### config.mk
export PLATFORM = asap7
export DESIGN_NAME = optical_frame_rx
export DESIGN_NICKNAME = d
export VERILOG_FILES = /design/src/rtl/optical_frame_rx.sv
export SDC_FILE = /design/constraint.sdc
export NUM_CORES = 1
export LEC_CHECK = 0
export ABC_CLOCK_PERIOD_IN_PS = 374
export BUFFER_PORTS_ARGS = -buffer_cell BUFx3_ASAP7_75t_R
export CAP_MARGIN = 10
export CELL_PAD_IN_SITES_DETAIL_PLACEMENT = 0
export CELL_PAD_IN_SITES_GLOBAL_PLACEMENT = 1
export CORE_MARGIN = 0.75
export CORE_UTILIZATION = 45
export CORNER = TC
export CTS_CLUSTER_DIAMETER = 20
export DETAILED_ROUTE_END_ITERATION = 16
export PLACE_DENSITY_LB_ADDON = 0.1
export SLEW_MARGIN = 20
export SYNTH_ARGS = -nofsm -noshare
export SYNTH_HDL_FRONTEND = slang
export SYNTH_SLANG_ARGS = --single-unit
### constraint.sdc
# times in ps, capacitances in fF
create_clock -name clk -period 374 [get_ports clk]
set_input_delay 18.7 -clock clk [delete_from_list [all_inputs] [get_ports clk]]
set_output_delay 18.7 -clock clk [all_outputs]
set_load 5 [all_outputs]
### src/rtl/optical_frame_rx.sv
// Receive framer: oversamples rx_in, finds the start bit, and recovers 28 data bits plus parity.
module optical_frame_rx #(
  parameter int unsigned CYCLES_PER_BIT = 16
) (
  input  logic        clk,
  input  logic        rst,
  input  logic        rx_in,
  output logic [27:0] data_out,
  output logic        parity_bit,
  output logic        data_valid,
  output logic        frame_error,
  output logic        busy
);

  localparam int unsigned CW       = $clog2(CYCLES_PER_BIT);
  localparam int unsigned DW       = 28;
  localparam int unsigned SW       = DW + 1;
  localparam int unsigned IW       = 5;
  localparam logic [CW-1:0] HALF_M1  = CW'(CYCLES_PER_BIT / 2 - 1);
  localparam logic [CW-1:0] FULL_M1  = CW'(CYCLES_PER_BIT - 1);
  localparam logic [IW-1:0] BIT_LAST = IW'(DW);

  typedef enum logic [1:0] {
    IDLE  = 2'd0,
    START = 2'd1,
    DATA  = 2'd2,
    STOP  = 2'd3
  } state_t;

  state_t          state_q, state_d;
  logic            rx_meta_q, rx_s_q;
  logic [CW-1:0]   cnt_q, cnt_d;
  logic [IW-1:0]   idx_q, idx_d;
  logic [SW-1:0]   shift_q, shift_d;
  logic [DW-1:0]   data_q, data_d;
  logic            parity_q, parity_d;
  logic            valid_q, valid_d;
  logic            ferr_q, ferr_d;
  logic            busy_q, busy_d;

  // Next-state and output decode; IDLE->START preloads the counter so the
  // start-bit sample lands at mid-bit with the two synchronizer flops included.
  always_comb begin
    state_d  = state_q;
    cnt_d    = cnt_q;
    idx_d    = idx_q;
    shift_d  = shift_q;
    data_d   = data_q;
    parity_d = parity_q;
    valid_d  = 1'b0;
    ferr_d   = 1'b0;
    unique case (state_q)
      IDLE: begin
        cnt_d = '0;
        if (!rx_s_q) begin
          state_d = START;
          cnt_d   = CW'(1);
        end
      end
      START: begin
        if (cnt_q == HALF_M1) begin
          cnt_d = '0;
          if (!rx_s_q) begin
            state_d = DATA;
            idx_d   = '0;
          end else begin
            state_d = IDLE;
          end
        end else begin
          cnt_d = cnt_q + CW'(1);
        end
      end
      DATA: begin
        if (cnt_q == FULL_M1) begin
          cnt_d   = '0;
          shift_d = {rx_s_q, shift_q[SW-1:1]};
          if (idx_q == BIT_LAST) begin
            state_d = STOP;
          end else begin
            idx_d = idx_q + IW'(1);
          end
        end else begin
          cnt_d = cnt_q + CW'(1);
        end
      end
      STOP: begin
        if (cnt_q == FULL_M1) begin
          cnt_d   = '0;
          state_d = IDLE;
          if (rx_s_q) begin
            data_d   = shift_q[DW-1:0];
            parity_d = shift_q[SW-1];
            valid_d  = 1'b1;
          end else begin
            ferr_d = 1'b1;
          end
        end else begin
          cnt_d = cnt_q + CW'(1);
        end
      end
      default: begin
        state_d = IDLE;
        cnt_d   = '0;
      end
    endcase
    busy_d = (state_d != IDLE);
  end

  // State, counters, synchronizer and registered outputs.
  always_ff @(posedge clk or posedge rst) begin
    if (rst) begin
      state_q   <= IDLE;
      rx_meta_q <= 1'b1;
      rx_s_q    <= 1'b1;
      cnt_q     <= '0;
      idx_q     <= '0;
      shift_q   <= '0;
      data_q    <= '0;
      parity_q  <= 1'b0;
      valid_q   <= 1'b0;
      ferr_q    <= 1'b0;
      busy_q    <= 1'b0;
    end else begin
      state_q   <= state_d;
      rx_meta_q <= rx_in;
      rx_s_q    <= rx_meta_q;
      cnt_q     <= cnt_d;
      idx_q     <= idx_d;
      shift_q   <= shift_d;
      data_q    <= data_d;
      parity_q  <= parity_d;
      valid_q   <= valid_d;
      ferr_q    <= ferr_d;
      busy_q    <= busy_d;
    end
  end

  assign data_out    = data_q;
  assign parity_bit  = parity_q;
  assign data_valid  = valid_q;
  assign frame_error = ferr_q;
  assign busy        = busy_q;

endmodule

==> results_dict.tcl, run 1 <==
set metrics [dict create \
    ios 35 \
    tightest_slew_ps 211 \
    fin_skew_ps 5.55 \
    setup_tns_ps 0 \
    intPower_w 0.000483 \
    syn-cell-area_sq_um 48.4 \
    cts_max_level 3 \
    timing.fmax_mhz 3270 \
    gp_congestion 0.516 \
    die_h_microns 11.9 \
    worstPathCellList "OR3x1 -> OR3x1 -> BUFx3 -> AOI21x1" \
    drtAntennaViolNets 0 \
    ys_top_cells_by_count "DFFASRHQNx1, INVx1, NAND2x1" \
    path_class "register to register" \
    hpwl_microns 484 \
    r2r_slack_ps 68 \
    cap_violations 0 \
    route.layer.m2.wl_microns 292 \
    grt_first_pass_wirelength_mm 1.19 \
    nets 416 \
    setup_violations 0 \
    seq_area_frac_synth_pct 57.9 \
    ir_worst_vdd_mv 4.59 \
    design_area_sq_um 58.1 \
    r2r_start "cnt_q[1]" \
    core.rowCount 38 \
    drtIter0Drc 98 \
    reg2regPathDepth 4 \
    slew_headroom_pct 33.9 \
    crit_fanout 15 \
    port_buffers 34 \
    synth_flop_cell "DFFASRHQNx1" \
    worst_setup_path_start_kind "register" \
    arrival_ps 349 \
    drive_above_1_share_pct 33.0 \
    synth.distinct_cells 31 \
    grt_overflow 0 \
    worstPathRequired_ps 417 \
    vias 2867 \
    sw_frac_of_total_pct 37.2 \
    grt_max_degree 47 \
    highest_layer "M5" \
    clockPowerShare_pct 18.5 \
    hp-class "input pin to asynchronous set/reset pin" \
    hold_ws_ps 10.8 \
    syn_avg_cell_area_sq_um 0.163 \
    fin_cells 494 \
    numCtsBuffers 9 \
    n_antenna_cell 0 \
    start_util_pct 45.5 \
    clkTransAtPathRegs_ps 34 \
    cts_sinks 74 \
    worst_r2r_endpoint "shift_q[8]" \
    grt_pass1_vias 2634 \
    m3WireLength_microns 347 \
    cts_tree "done" \
    power_frac_comb_pct 34.7 \
    drt_pre_antenna_iters 2 \
    ys_async_sr_fraction_pct 100 \
    synth_top_area_share_pct 57.9 \
    wl_m4_microns 37 \
    wl_per_cell_microns 1.41 \
    core-area_sq_um 106 \
    viasPerCell 5.80 \
    p_seq_share_pct 46.8 \
    cts_buffer_depth 2 \
    cp.buffers_inverters 1 \
    synth_seq_cells 74 \
    outcome "finished, final reports clean" \
    wl_microns 698 \
    track_usage_pct 6.69 \
    power.leakage_nw 41.7 \
    layout_min_cycle_time_ps 306 \
    ys_top_cells_by_area "DFFASRHQNx1, AOI21x1, OA21x2" \
    die_w_microns 11.9 \
    rsz0062_at_grt "false" \
    power.density_nw_per_um2 13200 \
    slew_violations 0 \
    hold_viol 0 \
    slowest_delay_ps 88 \
    synth_warnings 1 \
    crit_path_frequent_cell "OR3x1" \
    total_power_w 0.000770 \
    die_area_sq_um 141 \
    placedCellCount 473 \
    areaGrowthSynthToFinish_pct 20.0 \
    synth.most_common_cell "DFFASRHQNx1" \
    slowest_stage "DFFASRHQNx1" \
    drc 0 \
    p_sw_w 0.000286 \
    cp_top_family "simple AND/OR/NAND/NOR gates" \
    synth_top_cell_by_area "DFFASRHQNx1" \
    clk_latency_ps 63 \
    worstSetupEndpointType "register" \
    syn_inst 298 \
    fin_crit_sh_pct 81.8 \
    clockRootBuffer "BUFx2" \
    placed_area_sq_um 56.2 \
]
## cells by family (layout without fill, tap and decap cells)
logic type | Yosys count | count (layout) | share of synthesized area [%]
xor gates and xnor gates | 2 | 2 | 0.662
DFF | 74 | 74 | 57.9
buffers and inverters | 56 | 103 | 6.71
and+or+nand+nor | 89 | 89 | 17.2
AOI/OAI and AO/OA | 76 | 76 | 17.4
other | 1 | 74 | 0.0903
## stage by stage
step                      utilization (%)  setup WS (ps)
final                                54.6           67.9
after global routing                 54.6           58.5
after CTS                            54.6           70.6
after detailed placement             52.8           71.0
after global placement               52.8           75.8
after floorplan                         -           70.6
## worst min-delay path: stages
cell   delay, ps
BUFx2         15
BUFx3         16
INVx2         68
## routing by layer
metal,GRT usage [%],vias to the layer above
M1,-,1108
M2,15.8,1629
M3,12.8,99
M4,2.24,31
M5,2.35,0
M6,0,0
M7,0,-
## cell type report
class                   count  area, sq um
clock buffers              15         1.50
clock inverters             1       0.0729
fillers                   568         48.3
inverters                  42         1.90
multi-input cells         167         17.1
flip-flops and latches     74         28.1
well taps                  76         2.22
tie cells                  74         3.24
repair buffers             45         4.04
## flip-flops by register name, summed over array words and instances (netlist names)
register and count:
shift_q 29, frame_error 1, cnt_q 4, state_q 2, rx_s_q 1, data_valid 1
busy 1, data_out 28, parity_bit 1, idx_q 5, rx_meta_q 1
## power groups by stage
stage               Clock [W]  Combinational [W]  Sequential (W)
CTS                  0.000145           0.000269        0.000361
floorplan                   0           0.000224        0.000352
finish               0.000142           0.000267        0.000360
global placement            0           0.000266        0.000367
detailed placement          0           0.000267        0.000368
global route         0.000152           0.000280        0.000367
## layout by cell type, fill, tap and decap left out, types with 3 or more instances in the layout
cell         count
BUFx3           37
BUFx6f           3
OR3x1            4
NAND2x1         33
AND2x2          30
BUFx8            4
INVx1           38
AO21x1           8
DFFASRHQNx1     74
OA21x2          32
AND3x1           6
BUFx2           16
TIEHIx1         74
AOI21x1         29
NOR2x1           6
INVx2            4
## what timing repair did
action                    in CTS  in global routing
setup buffers                  0                  0
hold buffers                   5                  0
resized for setup              0                  0
hold endpoints to repair      13                  0
## worst max-delay path by stage
stage | start | end | slack, ps | cells after the start
after floorplan | rst | rx_meta_q | 71 | 1
after global placement | cnt_q[1] | shift_q[14] | 76 | 4
after detailed placement | cnt_q[1] | shift_q[25] | 71 | 4
after CTS | cnt_q[1] | shift_q[8] | 71 | 4
after global routing | cnt_q[1] | shift_q[12] | 58 | 4
final | cnt_q[1] | shift_q[8] | 68 | 4
No activity file was read; power rests on OpenSTA's default activity.
==> inputs of run 2 (changes only) <==
--- a/config.mk
+++ b/config.mk
@@ -5,13 +5,13 @@
 export SDC_FILE = /design/constraint.sdc
 export NUM_CORES = 1
 export LEC_CHECK = 0
-export ABC_CLOCK_PERIOD_IN_PS = 374
+export ABC_CLOCK_PERIOD_IN_PS = 260
 export BUFFER_PORTS_ARGS = -buffer_cell BUFx3_ASAP7_75t_R
 export CAP_MARGIN = 10
 export CELL_PAD_IN_SITES_DETAIL_PLACEMENT = 0
 export CELL_PAD_IN_SITES_GLOBAL_PLACEMENT = 1
 export CORE_MARGIN = 0.75
-export CORE_UTILIZATION = 45
+export CORE_UTILIZATION = 44
 export CORNER = TC
 export CTS_CLUSTER_DIAMETER = 20
 export DETAILED_ROUTE_END_ITERATION = 16
==> constraint.sdc (replaced) <==
# times in ps, capacitances in fF
create_clock -name clk -period 260 [get_ports clk]
set_input_delay 13 -clock clk [delete_from_list [all_inputs] [get_ports clk]]
set_output_delay 13 -clock clk [all_outputs]
set_load 5 [all_outputs]
==> results_dict.tcl, run 2 (same netlist as run 1, synthesis figures left out) <==
set metrics [dict create \
    outcome "finished, final reports clean" \
    cts_sinks 74 \
    track_usage_pct 6.74 \
    die_h_microns 12.0 \
    numCtsBuffers 9 \
    start_util_pct 45.1 \
    gp_congestion 0.531 \
    drive_above_1_share_pct 35.3 \
    setup_ws_ps 5.87 \
    ios 35 \
    arrival_ps 299 \
    sw_frac_of_total_pct 37.3 \
    fin_crit_sh_pct 97.7 \
    setup_tns_ps 0 \
    design_area_sq_um 59.5 \
    port_buffers 34 \
    hold_viol 0 \
    vias 2942 \
    power_frac_comb_pct 38.0 \
    intPower_w 0.000713 \
    slowest_stage "DFFASRHQNx1" \
    layout_common_cells "DFFASRHQNx1, TIEHIx1, BUFx3" \
    layout_min_cycle_time_ps 254 \
    clockPowerShare_pct 18.0 \
    p_seq_share_pct 44.1 \
    wl_per_cell_microns 1.43 \
    worstPathRequired_ps 305 \
    wl_microns 728 \
    crit_fanout 18 \
    cts_tree "done" \
    route.layer.m2.wl_microns 292 \
    drc 0 \
    cts_buffer_depth 2 \
    grt_max_degree 49 \
    worstPathCellList "OR2x2 -> OR3x1 -> BUFx6f -> AOI21x1" \
    drtIter0Drc 40 \
    n_antenna_cell 0 \
    wl_m4_microns 46 \
    grt_first_pass_wirelength_mm 1.28 \
    slew_headroom_pct 72.8 \
    slew_violations 0 \
    drtAntennaViolNets 0 \
    placedCellCount 484 \
    fin_skew_ps 6.10 \
    tightest_slew_ps 87.0 \
    areaGrowthSynthToFinish_pct 22.8 \
    fill_cells 575 \
    largest-register "shift_q" \
    cts_max_level 3 \
    core-area_sq_um 107 \
    hpwl_microns 507 \
    worst_setup_path_start_kind "register" \
    die_area_sq_um 144 \
    setup_violations 0 \
    drt_pre_antenna_iters 2 \
    power.leakage_nw 44.0 \
    ir_worst_vdd_mv 6.86 \
    worstSetupEndpointType "register" \
    cts-resized-gates 0 \
    grt_overflow 0 \
    clkTransAtPathRegs_ps 36 \
    clockRootBuffer "BUFx2" \
    m3WireLength_microns 365 \
    cap_violations 0 \
    timing.fmax_mhz 3940 \
    rsz0062_at_grt "false" \
    dp_slack_ps 11.5 \
    p_sw_w 0.000424 \
    placed_area_sq_um 57.2 \
    clk_latency_ps 65 \
    core.rowCount 38 \
    grt_pass1_vias 2849 \
    slowest_delay_ps 86 \
    fin_cells 509 \
    path_class "register to register" \
    hp-class "input pin to asynchronous set/reset pin" \
    power.density_nw_per_um2 19100 \
    viasPerCell 5.78 \
    die_w_microns 12.0 \
    largest_reg_flops 29 \
    nets 431 \
]
-- run 2: cell count changes in the layout (fill, tap and decap cells not counted), sizes merged --
| cell | previous run | this run |
|---|---|---|
| BUF | 60 | 73 |
| INV | 43 | 45 |
-- run 2: power groups by stage --
stage	Clock, W	Sequential, W	Combinational, W
finish	0.000204	0.000501	0.000432
global route	0.000220	0.000509	0.000453
CTS	0.000208	0.000505	0.000425
detailed placement	0	0.000515	0.000423
global placement	0	0.000515	0.000419
floorplan	0	0.000506	0.000322
-- run 2: metal layers --
metal	share of wire [%]	track usage, %	vias up
M1	-	-	1138
M2	40	15.4	1664
M3	50	13.0	107
M4	6.3	2.42	33
M5	3.2	2.45	0
M6	0	0	0
M7	0	0	-
-- run 2: timing repair --
action                                  in CTS  in global routing
endpoints found under the hold margin       71                  0
hold buffers                                 7                  0
endpoints found under the setup margin       0                 22
setup buffers                                0                  2
-- run 2: worst max-delay path, delay by kind of cell (launching register included) --
family | cells | cell delay (ps)
and+or+nand+nor | 2 | 87
DFF | 1 | 86
AOI/OAI and AO/OA | 1 | 17
buffers and inverters | 1 | 37
-- run 2: path summary, 6_finish.rpt --
kind	endpoint	slack, ps	from	depth (start not counted)
hold / removal	data_out[23]	5	rst	5
setup reg to reg	shift_q[1]	6	cnt_q[3]	4
setup / recovery	shift_q[1]	6	cnt_q[3]	4
min in group clk	rx_meta_q	10	rx_in	5
hold reg to reg	rx_s_q	46	rx_meta_q	1
max in group asynchronous	shift_q[1]	209	rst	5
-- run 2: cell type report --
cell class	instances	area, sq um	share of cell area [%]
sequential	74	28.1	47.2
multi-input combinational	167	17.1	28.7
timing repair buffer	60	5.44	9.14
tie	74	3.24	5.44
tap	76	2.22	3.73
inverter	42	1.90	3.19
clock buffer	13	1.31	2.21
clock inverter	3	0.233	0.392
-- run 2: per-stage QoR --
step           util, %  hold slack, ps  power (W)
2_1_floorplan        -            2.62   0.000828
3_3_place_gp      53.3            17.2   0.000934
3_5_place_dp      53.3            17.1   0.000938
4_1_cts           55.2            3.69    0.00114
5_1_grt           55.3            1.33    0.00118
6_report          55.3            5.18    0.00114
==> inputs of run 3 (changes only) <==
--- a/config.mk
+++ b/config.mk
@@ -14,8 +14,10 @@
 export CORE_UTILIZATION = 44
 export CORNER = TC
 export CTS_CLUSTER_DIAMETER = 20
+export CTS_CLUSTER_SIZE = 28
 export DETAILED_ROUTE_END_ITERATION = 16
 export PLACE_DENSITY_LB_ADDON = 0.1
+export SETUP_SLACK_MARGIN = 40.0
 export SLEW_MARGIN = 20
 export SYNTH_ARGS = -nofsm -noshare
 export SYNTH_HDL_FRONTEND = slang
==> results_dict.tcl, run 3 (same netlist as run 1, synthesis figures left out) <==
set metrics [dict create \
    fin_crit_sh_pct 93.0 \
    tightest_slew_ps 71.9 \
    hold_viol 0 \
    slowest_delay_ps 81 \
    total_power_w 0.00116 \
    setup_tns_ps 0 \
    m3WireLength_microns 377 \
    route.layer.m2.wl_microns 322 \
    gp_congestion 0.513 \
    grt_pass1_vias 2873 \
    grt_overflow 0 \
    largest-register "shift_q" \
    hpwl_microns 504 \
    viasPerCell 5.89 \
    outcome "finished, final reports clean" \
    clk_latency_ps 63 \
    cts_max_level 3 \
    layout_common_cells "DFFASRHQNx1, TIEHIx1, BUFx3" \
    clkTransAtPathRegs_ps 34 \
    wl_per_cell_microns 1.49 \
    cts_buffer_depth 2 \
    wl_microns 769 \
    layout_min_cycle_time_ps 242 \
    ios 35 \
    timing.fmax_mhz 4130 \
    drive_above_1_share_pct 36.7 \
    slowest_stage "DFFASRHQNx1" \
    path_class "register to register" \
    worst_setup_path_start_kind "register" \
    vias 3032 \
    drc 0 \
    core-area_sq_um 107 \
    die_w_microns 12.0 \
    ff_latch_area_sq_um 28.1 \
    arrival_ps 287 \
    die_area_sq_um 144 \
    worstSetupEndpointType "register" \
    drt_pre_antenna_iters 2 \
    largest_reg_flops 29 \
    worstPathRequired_ps 305 \
    setup_violations 0 \
    n_antenna_cell 0 \
    slew_violations 0 \
    power.density_nw_per_um2 19100 \
    fin_skew_ps 5.58 \
    numCtsBuffers 9 \
    crit_fanout 15 \
    clockRootBuffer "BUFx2" \
    port_buffers 34 \
    nets 438 \
    cap_violations 0 \
    grt_max_degree 46 \
    cts_tree "done" \
    drtAntennaViolNets 0 \
    grt_first_pass_wirelength_mm 1.30 \
    areaGrowthSynthToFinish_pct 25.7 \
    slew_headroom_pct 77.5 \
    multi_input_area_sq_um 17.3 \
    power.leakage_nw 47.2 \
    wl_m4_microns 49 \
    track_usage_pct 6.84 \
    drtIter0Drc 54 \
    worstPathCellList "OR3x1 -> OR3x2 -> BUFx6f -> AOI21x1" \
    hold_ws_ps 12.6 \
    fill_cells 563 \
    rsz0062_at_grt "true" \
    core.rowCount 38 \
    cts_sinks 74 \
    start_util_pct 45.1 \
    ir_worst_vdd_mv 5.50 \
    hp-class "input pin to register" \
    die_h_microns 12.0 \
]
==> run 3: changes by cell type in the layout (fill, tap and decap cells not counted), sizes merged <==
cell / previous run / this run
BUF: 73 / 82
INV: 45 / 42
==> run 3: repair_timing <==
item,4_1_cts,5_1_grt
setup buffers,5,0
gates cloned,1,1
resized for setup,10,3
endpoints found under the setup margin,65,64
hold buffers,9,0
endpoints found under the hold margin,17,0
pin swaps,7,0
==> run 3: per-layer routing <==
| layer | share of wire, % | vias up | global-route usage [%] |
|---|---|---|---|
| M3 | 49 | 113 | 13.0 |
| M5 | 2.5 | 0 | 2.79 |
| M2 | 42 | 1744 | 16.0 |
| M1 | - | 1151 | - |
| M7 | 0 | - | 0 |
| M4 | 6.4 | 24 | 2.04 |
| M6 | 0 | 0 | 0 |
==> run 3: path summary, 6_finish.rpt <==
path,start,to,slack (ps),cells past startpoint
setup / recovery,cnt_q[1],shift_q[0],18,4
hold / removal,rx_in,rx_meta_q,13,5
setup reg to reg,cnt_q[1],shift_q[0],18,4
hold reg to reg,rx_meta_q,rx_s_q,46,1
max in group asynchronous,rst,rx_meta_q,172,7
min in group asynchronous,rst,rx_s_q,17,6
==> run 3: critical path: cells and delay by family (launching register included) <==
kind            cells  cell delay, ps
compound gates      1              16
simple gates        2              89
buf+inv             1              33
flops               1              81
==> run 3: area by class of cell <==
type	count	area share, %
inverter	42	3.11
timing repair buffer	67	10.7
tap	76	3.64
multi-input combinational	167	28.4
tie	74	5.32
sequential	74	46.1
clock buffer	15	2.78
==> run 3: power by group <==
group          total (W)  switching (W)  internal [W]  leakage, nW
Sequential      0.000499      0.0000825      0.000417         11.6
Clock           0.000222       0.000110      0.000112         2.08
Combinational   0.000442       0.000229      0.000213         33.4
Total            0.00116       0.000422      0.000741         47.2
==> run 3: through the flow <==
step                      instances  utilization (%)  instance area, sq um  worst slack [ps]
after floorplan                 371                -                  52.0              13.2
after global placement          484             53.3                  57.2              10.6
after detailed placement        484             53.3                  57.2              7.22
after CTS                       514             56.5                  60.7              19.5
after global routing            515             56.6                  60.9              13.1
final                           515             56.6                  60.9              18.1
